### src/rtl/fetch_unit.sv
// Instruction fetch stage: owns PC, opcode and immediate registers and runs
// control-unit fetch/PC commands against a req/ack program memory.
module fetch_unit #(
  parameter int PC_WIDTH    = 8,
  parameter int WORD_WIDTH  = 8,
  parameter int OPC_WIDTH   = 5,
  parameter int ACK_TIMEOUT = 15
) (
  input  logic                  clk,
  input  logic                  rst,
  input  logic                  pc_count,
  input  logic                  pc_load,
  input  logic                  opcode_update,
  input  logic                  imm_update,
  output logic                  pmem_req,
  output logic [PC_WIDTH-1:0]   pmem_addr,
  input  logic                  pmem_ack,
  input  logic [WORD_WIDTH-1:0] pmem_rdata,
  output logic [OPC_WIDTH-1:0]  opcode,
  output logic [WORD_WIDTH-1:0] imm,
  output logic [PC_WIDTH-1:0]   pc,
  output logic                  stall,
  output logic                  fault
);

  // state  | meaning
  // S_IDLE | no read outstanding; PC commands apply unless a fetch starts
  // S_WAIT | read outstanding; waiting for ack or timeout
  typedef enum logic {S_IDLE, S_WAIT} state_t;
  typedef enum logic {DST_OPC, DST_IMM} dest_t;

  state_t     state;
  dest_t      dest;
  logic [7:0] cnt;
  logic       upd_req;
  logic       timeout;

  assign upd_req = opcode_update | imm_update;
  assign timeout = (state == S_WAIT) && (cnt == 8'(ACK_TIMEOUT - 1));

  // Stall releases in the ack/timeout cycle so the control unit advances
  // on the same edge that captures the data.
  always_comb begin
    stall = 1'b0;
    if (rst) begin
      case (state)
        S_IDLE:  stall = upd_req;
        S_WAIT:  stall = ~pmem_ack & ~timeout;
        default: stall = 1'b0;
      endcase
    end
  end

  always_ff @(posedge clk or negedge rst) begin
    if (!rst) begin
      state     <= S_IDLE;
      dest      <= DST_OPC;
      cnt       <= '0;
      pc        <= '0;
      opcode    <= '0;
      imm       <= '0;
      pmem_req  <= 1'b0;
      pmem_addr <= '0;
      fault     <= 1'b0;
    end else begin
      // pc_load reads imm before any write to imm on this edge
      if (!stall) begin
        if (pc_load)       pc <= imm;
        else if (pc_count) pc <= pc + 1'b1;
      end

      case (state)
        S_IDLE: begin
          if (upd_req) begin
            pmem_req  <= 1'b1;
            pmem_addr <= pc;
            dest      <= opcode_update ? DST_OPC : DST_IMM;
            cnt       <= '0;
            state     <= S_WAIT;
          end
        end
        S_WAIT: begin
          if (pmem_ack) begin
            if (dest == DST_OPC) opcode <= pmem_rdata[OPC_WIDTH-1:0];
            else                 imm    <= pmem_rdata;
            pmem_req <= 1'b0;
            state    <= S_IDLE;
          end else if (timeout) begin
            // zero opcode decodes as a no-op, so an aborted fetch is harmless
            if (dest == DST_OPC) opcode <= '0;
            else                 imm    <= '0;
            fault    <= 1'b1;
            pmem_req <= 1'b0;
            state    <= S_IDLE;
          end else begin
            cnt <= cnt + 1'b1;
          end
        end
        default: state <= S_IDLE;
      endcase
    end
  end

endmodule

### config.mk
export PLATFORM = ihp-sg13g2
export DESIGN_NAME = fetch_unit
export DESIGN_NICKNAME = d
export VERILOG_FILES = /design/src/rtl/fetch_unit.sv
export SDC_FILE = /design/constraint.sdc
export NUM_CORES = 1
export LEC_CHECK = 0
export BUFFER_PORTS_ARGS = -buffer_cell sg13g2_buf_2
export CAP_MARGIN = 20
export CORE_AREA = 18 18 101 104
export DETAILED_ROUTE_END_ITERATION = 6
export DIE_AREA = 0 0 119 122
export PLACE_DENSITY = 0.78
export SYNTH_ARGS = -nofsm -noshare
export SYNTH_HDL_FRONTEND = slang
export SYNTH_SLANG_ARGS = --single-unit
### constraint.sdc
create_clock -name clk -period 1.2 [get_ports clk]
set_input_delay 0 -clock clk [delete_from_list [all_inputs] [get_ports clk]]
set_output_delay 0 -clock clk [all_outputs]
set_load 0.05 [all_outputs]
# Yosys cells after proc, flatten, opt, wreduce, memory -nomap -nowiden
# Index checks and enable logic that the tools add are counted.
# totals
word_cells,58
reg_bits,41
# classes
mux,25
n_eq_ne,5
add_sub_neg,2
n_bitwise,7
reduce_logical,10
# ops
cell,count
8-bit two-way mux,9
5-bit two-way mux,4
8-bit by 1-bit adder with 8-bit output (second input constant),2
8-bit case mux with 2 select lines,1
3-bit AND reduction,4
8-bit by 4-bit == test with 1-bit output (second input constant),1
1-bit two-way mux,8
2-bit != test (second input constant),3
1-bit case mux with 2 select lines,3
2-bit AND reduction,3
1-bit NOT,5
2-bit nonzero test,2
3-bit by 2-bit != test with 1-bit output (second input constant),1
1-bit AND,1
1-bit logical AND,1
1-bit bitwise OR,1

# Longest topological paths before layout
# Gate-level depths: netlist of run 1.
# depth
ltp_word,8
depth_mapped,7

# Worst setup path before layout of run 1
# No wires, ideal clock.
# synth_path
path_kind,reg-to-reg
from,register pc[0]
to,register pc[7]
arrival_time_ps,1007
path_slack_ps,54
path_stages_with_launch,7
t_required_ps,1061
setup_ps,139
path_cell_list,dfrbpq_1 -> and3_1 -> buf_2 -> nand3_1 -> mux2_1 -> nor2_1 -> nor4_1
# synth_via
elab_chain_cells,3
# synth_rtl
element,line_no,text
start: declaration,21,"output logic [PC_WIDTH-1:0] pc,"
start signal: assignment,68,if (pc_load) pc <= imm;
start signal: assignment,69,else if (pc_count) pc <= pc + 1'b1;
8-bit by 1-bit adder with 8-bit output,69,
8-bit two-way mux,69,
8-bit two-way mux,68,
# Every way passes these cells. The select of a mux whose other input is x is not followed.
# A chain may end at the register's enable or synchronous reset.

# Final worst setup path of run 1
# layout_path
from,register cnt[4]
to,register pc[0]
# layout_via
elab_chain_cells,8
# layout_rtl
element,line_no,text
start: declaration,34,logic [7:0] cnt;
start signal: assignment,96,cnt <= cnt + 1'b1;
8-bit by 4-bit == test with 1-bit output,39,assign timeout = (state == S_WAIT) && (cnt == 8'(ACK_TIMEOUT - 1));
1-bit logical AND,39,
1-bit NOT,48,S_WAIT: stall = ~pmem_ack & ~timeout;
1-bit AND,48,
1-bit case mux with 2 select lines,46,case (state)
1-bit two-way mux,45,if (rst) begin
1-bit NOT (no line),--,
2-bit AND reduction (no line),--,
# Every way passes these cells.

==> results.md, run 1 <==
- Detailed placement HPWL: 5.321 mm
- Non-filler cells, final: 302
- Min-delay src: pc_load
- Gr usage total: 0.07072
- Placer congestion estimate: 0.4914
- Synthesized area: 0.003627 mm^2
- Status: complete, no violations
- Worst Path Required: 1.31 ns
- Buf+Inv Stages, Crit Path: 3
- Final wirelength: 7.084 mm
- CP max stage cell: dfrbpq_2
- Synth top area share: 0.5539
- Syn_area_per_cell: 17.52 um^2
- Max-cap violations: 0
- I/O pin cnt: 47
- Routed wl Metal3: 3.106 mm
- Share of layout cells above drive strength 1: 0.2318
- Metal2 Wirelength: 3.848 mm
- Net count, final: 312
- # diodes: 0
- Core area: 0.006866 mm^2
- Crit. End Element: flip-flop
- Number of antenna violations at the first check in global routing: 0
- Clk pin slew, worst setup/hold paths: 0.04 ns
- Register bit total from synthesis: 41
- Largest stage delay on the critical path: 0.19 ns
- Starting Density: 0.5283
- DRT Pass-1 Iters: 4
- Synth area leader: dfrbpq_1
- Clock sink count: 41
- Crit Path Max Fanout: 8
- Placed instance count: 268
- Arrival @ worst endpoint: 1.23 ns
- Pin count of the biggest net entering global routing: 9
- Leak: 0.1707 uW
- Total CTS buffers: 9
- CP Cell Sequence: nor4_2 -> nand4_1 -> buf_2 -> a21oi_2 -> buf_8 -> buf_16 -> o21ai_1 -> a22oi_1
- Port bufs: 46
- Fin. Hold Viols: 0
- Top FF cell, synth: dfrbpq_1
- Well-Tap Cells: 0
- Root buf cell: buf_4
- Final Power: 5653 uW
- Minimum clock period: 1.125 ns
- Max Slew Vio Count: 0
- Die width: 119 um
- Cell family with the largest share of critical-path delay: buffers and inverters
- Post-DRT Antenna Nets: 0
- Post-Syn Nets: 222
- Synth-to-layout area growth: 26.91%
- Endpoints failing setup: 0
- Skew final: 0.005991 ns
- HP Class: in2reg
- Syn. warnings: 1
- Relative slew margins: 0.8775
- Commonest cells post-synth: 41 x dfrbpq_1, 25 x inv_1, 20 x o21ai_1
- Max-fanout violation count: 0
- TritonCTS clock tree: done
- H-tree depth: 3
- Post-synthesis sequential area ratio: 0.5539
- Setup Crit Path Kind: reg2reg
- Routed via count: 1789
- First-pass GRT wire length: 11.12 mm
- Area contributors post-synth: dfrbpq_1 55%, a22oi_1 5.7%, o21ai_1 5.0%, mux2_1 4.5%, inv_1 3.8%
- Clock Path Buffers: 2
- Initial DRC Count: 80
- DIE HEIGHT: 122 um
- Worst r2r src: cnt[4]
- Final worst path period share: 0.9371
- Post-synth cell types: 27
- Most common cell in the netlist: dfrbpq_1
- Synth Instances: 207
- Unrepaired setup endpoints after global routing: true
- Global route total overflow: 0
- Die area: 0.01452 mm^2
- Worst Tran Pin Value: 0.3070 ns
- Row count: 22
- Peak VDD IR: 8462 uV
- Vias per inst: 5.924
- Residual DRC count: 0
- Clk Latency, worst-skew pair: 0.24 ns
- FMAX: 889.2 MHz
- Routed Metal4 length: 130 um
- Number of global-route vias before repair: 1754
- Wire length per cell: 23.46 um
- Pwr/cell area: 1228 mW/mm^2
- Worst setup SP type: flip-flop
- Crit path launch: cnt[4]
- Max layer used: Metal4
metrics by stage:
| step | hold slack [ns] | setup slack (ns) | TNS [ns] | util | cell area [um^2] |
|---|---|---|---|---|---|
| after global placement | 0.1627 | 0.1150 | 0 | 0.6028 | 4139 |
| after global routing | 0.01977 | -0.04126 | -0.07884 | 0.6705 | 4603 |
| after CTS | 0.02269 | 0.04989 | 0 | 0.6559 | 4503 |
| final | 0.02573 | 0.07542 | 0 | 0.6705 | 4603 |
| after floorplan | 0.08136 | 0.05414 | 0 | - | 3627 |
| after detailed placement | 0.1796 | 0.08507 | 0 | 0.6028 | 4139 |
tightest hold or removal path, delay by kind of cell:
| kind | cells | cell delay [ns] |
|---|---|---|
| buffers and inverters | 1 | 0.09 |
| AND/OR/NAND/NOR | 2 | 0.13 |
metal layers:
| layer | vias up | GRT usage |
|---|---|---|
| Metal3 | 28 | 0.1055 |
| Metal5 | - | 0 |
| Metal2 | 808 | 0.1893 |
| Metal4 | 0 | 0 |
| Metal1 | 953 | - |
final cells by class:
| type | instances | area [um^2] |
|---|---|---|
| clock buffer | 9 | 130.6 |
| clock inverter | 7 | 38.10 |
| fill | 333 | 2263 |
| inverter | 25 | 136.1 |
| multi-input combinational | 132 | 1392 |
| sequential | 41 | 2012 |
| timing repair buffer | 88 | 894.5 |
cells in the final DEF, fill, tap and decap left out, types with 2 or more instances in the layout:
cell / Yosys / layout
nor2_1: 11 / 11
nand4_1: 4 / 4
and4_1: 3 / 3
a21oi_2: 2 / 4
a21oi_1: 5 / 3
nor2b_2: 2 / 2
nand2_1: 13 / 13
buf_4: 2 / 11
buf_2: 3 / 48
and2_1: 9 / 9
nor4_1: 3 / 3
dfrbpq_1: 41 / 39
inv_1: 25 / 32
a221oi_1: 3 / 3
o21ai_1: 20 / 20
a22oi_1: 19 / 19
nand3_1: 11 / 11
nand2b_1: 4 / 4
nor3_1: 4 / 4
dfrbpq_2: 0 / 2
mux2_1: 9 / 9
a21o_1: 6 / 6
dlygate4sd3_1: 0 / 11
buf_1: 3 / 25
path summary, 6_finish.rpt:
check / slack [ns] / cells past startpoint / end
max: 0.08 / 8 / pc[0]
min: 0.03 / 3 / pc[7]
max reg2reg: 0.08 / 8 / pc[0]
min reg2reg: 0.30 / 1 / fault
max in group asynchronous: 0.20 / 5 / pmem_addr[1]
min in group asynchronous: 0.33 / 2 / state
power by group:
part	total, uW	switching [uW]	internal (uW)
Combinational	2110	1390	717
Sequential	2930	283	2650
Clock	610	317	293
cell families after synthesis:
logic type                Yosys count  share of synthesized area
and+or+nand+nor                    67                     0.1711
AOI/OAI and AO/OA                  55                     0.1604
DFF                                41                     0.5539
buffers and inverters              34                    0.06555
muxes                               9                    0.04503
xor gates and xnor gates            1                   0.004003
flip-flops by register name (all words and copies together), names as in the netlist:
name       flops
imm            8
cnt            8
dest           1
opcode         5
state          1
pmem_req       1
pc             8
fault          1
pmem_addr      8
timing repair:
action | CTS | global route
endpoints found under the hold margin | 16 | 0
pin swaps | 1 | 4
gates cloned | 0 | 0
setup endpoints to repair | 1 | 10
hold buffers | 11 | 0
gates resized for setup | 0 | 7
setup buffers | 2 | 5
(Power assumes the default switching activity.)
==> inputs of run 2 (changes only) <==
--- a/config.mk
+++ b/config.mk
@@ -10,6 +10,7 @@
 export CORE_AREA = 18 18 101 104
 export DETAILED_ROUTE_END_ITERATION = 6
 export DIE_AREA = 0 0 119 122
+export MAX_ROUTING_LAYER = Metal4
 export PLACE_DENSITY = 0.78
 export SYNTH_ARGS = -nofsm -noshare
 export SYNTH_HDL_FRONTEND = slang
==> run 2 against run 1 <==
Effect of this change: total power is essentially flat; sequential power is essentially flat; clock skew grew 0.00073 ns; global-route usage grew 2.8 points; sequential share of layout area is the same; flip-flop and latch count is the same; maximum frequency grew 0.20%; routed wire length shrank 0.21%; critical endpoint is now cnt[7]; largest power group unchanged; highest routed layer unchanged.
==> results.md, run 2 (synthesis results as in run 1) <==
- H-tree depth: 3 (unchanged)
- Max-cap violations: 0 (unchanged)
- Internal Power: 3661 uW (about the same)
- Net count, final: 312 (unchanged)
- Initial DRC Count: 84 (was 80)
- Routed Metal4 length: 119 um (was 130 um)
- Sequential power share: 0.519 (about the same)
- Detailed placement HPWL: 5.321 mm (unchanged)
- Leading cell type in the layout, fill and taps excluded: buf_2 (unchanged)
- Status: complete, no violations (unchanged)
- GR peak layer: Metal2 (unchanged)
- Clock Path Buffers: 2 (unchanged)
- Max Slew Vio Count: 0 (unchanged)
- Min-delay src: pc_load (unchanged)
- Placer congestion estimate: 0.6092 (was 0.4914)
- Peak VDD IR: 8461 uV (was 8462 uV)
- Root buf cell: buf_4 (unchanged)
- R2r endpoint: cnt[7] (was pc[0])
- Clk Latency, worst-skew pair: 0.24 ns (about the same)
- Row count: 22 (unchanged)
- Global route total overflow: 0 (unchanged)
- Non-filler cells, final: 302 (unchanged)
- Number of antenna violations at the first check in global routing: 0 (unchanged)
- Clock Power Share: 0.108 (about the same)
- Metal4 Use GR: 0 (unchanged)
- Minimum clock period: 1.122 ns (was 1.125 ns)
- Max-fanout violation count: 0 (unchanged)
- Worst setup SP type: flip-flop (unchanged)
- Place WS: 0.08507 ns (unchanged)
- Die width: 119 um (unchanged)
- Routed wl Metal3: 3.100 mm (was 3.106 mm)
- Pwr/cell area: 1228 mW/mm^2 (about the same)
- Metal2 Wirelength: 3.849 mm (was 3.848 mm)
- Total CTS buffers: 9 (unchanged)
- Endpoints failing setup: 0 (unchanged)
- First-pass GRT wire length: 11.15 mm (was 11.12 mm)
- CP Cell Sequence: buf_1 -> and4_1 -> and2_1 -> nand3_1 -> a21o_1 -> a21o_1 (was nor4_2 -> nand4_1 -> buf_2 -> a21oi_2 -> buf_8 -> buf_16 -> o21ai_1 -> a22oi_1)
- Starting Density: 0.5283 (unchanged)
- Routed via count: 1776 (was 1789)
- Final worst path period share: 0.9353 (was 0.9371)
- GR Util Metal3: 0.1063 (was 0.1055)
- Worst Tran Pin Value: 0.3043 ns (was 0.3070 ns)
- Switching share of power: 0.3526 (was 0.3524)
- Worst r2r src: cnt[1] (was cnt[4])
- CP dominant cell by count: a21o_1
- # diodes: 0 (unchanged)
- Clk pin slew, worst setup/hold paths: 0.05 ns (was 0.04 ns)
- I/O pin cnt: 47 (unchanged)
- TritonCTS clock tree: done (unchanged)
- Combinational group share of total power: 0.373 (about the same)
- DIE HEIGHT: 122 um (unchanged)
- Number of global-route vias before repair: 1764 (was 1754)
- Relative slew margins: 0.8787 (was 0.8775)
- Crit. End Element: flip-flop (unchanged)
- Largest stage delay on the critical path: 0.19 ns (about the same)
- Worst R2R Path Depth: 6 (was 8)
- Port bufs: 46 (unchanged)
- Arrival @ worst endpoint: 1.24 ns (was 1.23 ns)
- Pin count of the biggest net entering global routing: 9 (unchanged)
- R2R Setup Slk: 0.08 ns (about the same)
- Setup slack after layout: 0.07763 ns (was 0.07542 ns)
- Skew final: 0.006720 ns (was 0.005991 ns)
- Worst Path Required: 1.32 ns (was 1.31 ns)
- CP max stage cell: dfrbpq_1 (was dfrbpq_2)
- Post-DRT Antenna Nets: 0 (unchanged)
- Final wirelength: 7.069 mm (was 7.084 mm)
- Placed instance count: 268 (unchanged)
- Setup Crit Path Kind: reg2reg (unchanged)
- Core area: 0.006866 mm^2 (unchanged)
- Well-Tap Cells: 0 (unchanged)
- Worst hold path depth: 3 (unchanged)
- Switching power: 1994 uW (was 1992 uW)
- HP Class: in2reg (unchanged)
- Gr usage total: 0.09876 (was 0.07072)
- Share of layout cells above drive strength 1: 0.2318 (unchanged)
- DRT Pass-1 Iters: 4 (unchanged)
- Endpoint, Worst Hold: pc[7] (unchanged)
- Most frequent cells in the layout: 48 x buf_2, 39 x dfrbpq_1, 32 x inv_1, 25 x buf_1, 20 x o21ai_1 (unchanged)
- Crit Path Max Fanout: 6 (was 8)
- GR Util Metal2: 0.1872 (was 0.1893)
- Synth-to-layout area growth: 26.91% (unchanged)
- Residual DRC count: 0 (unchanged)
- Unrepaired setup endpoints after global routing: true (unchanged)
- Wire length per cell: 23.41 um (was 23.46 um)
- FMAX: 891.0 MHz (was 889.2 MHz)
- Die area: 0.01452 mm^2 (unchanged)
- Fin. Hold Viols: 0 (unchanged)
- Vias per inst: 5.881 (was 5.924)
- Hold_ws: 0.02652 ns (was 0.02573 ns)
- Leak: 0.1707 uW (about the same)
- Clock sink count: 41 (unchanged)
[run 2: cell counts in the layout (fill, tap and decap cells not counted)]
No cell type changed its count.
[run 2: metal layers]
metal	share of wire	vias up
Metal5	0	-
Metal4	0.017	0
Metal3	0.44	20
Metal2	0.54	804
Metal1	-	952
[run 2: power by group through the flow]
stage          Clock (uW)  Sequential [uW]  Combinational, uW
2_1_floorplan           0             3720                618
3_3_place_gp            0             2930               2030
3_5_place_dp            0             2960               2050
4_1_cts               624             2940               2090
5_1_grt               691             3000               2270
6_report              610             2930               2110
[run 2: layout make-up]
class                      count  area [um^2]
clock inverter                 7        38.10
clock buffer                   9        130.6
inverter                      25        136.1
fill                         333         2263
sequential                    41         2012
timing repair buffer          88        894.5
multi-input combinational    132         1392
[run 2: repair_timing]
item                                    in CTS  in global routing
resized for setup                            0                  7
hold buffers                                11                  0
pin swaps                                    1                  5
hold endpoints to repair                    16                  0
endpoints found under the setup margin       1                 11
setup buffers                                2                  5
[run 2: how the worst max path moves through the flow]
stage            from  endpoint  slack [ns]  cells past startpoint
6_report       cnt[1]    cnt[7]        0.08                      6
5_1_grt        cnt[4]     stall       -0.04                      6
4_1_cts        cnt[4]     stall        0.05                      6
3_5_place_dp    state     pc[3]        0.09                      6
3_3_place_gp    state     pc[1]        0.12                      6
2_1_floorplan   pc[0]     pc[7]        0.05                      6
[run 2: per-stage QoR]
stage	util	instance area [um^2]	power, uW	setup TNS (ns)
after floorplan	-	3627	4342	0
after global placement	0.6028	4139	4965	0
after detailed placement	0.6028	4139	5011	0
after CTS	0.6559	4503	5648	0
after global routing	0.6705	4603	5960	-0.06799
final	0.6705	4603	5655	0
[run 2: worst max-delay path, delay by kind of cell (launching register included)]
kind	cells	cell delay [ns]
simple gates	3	0.42
flops	1	0.19
buf+inv	1	0.13
compound gates	2	0.26
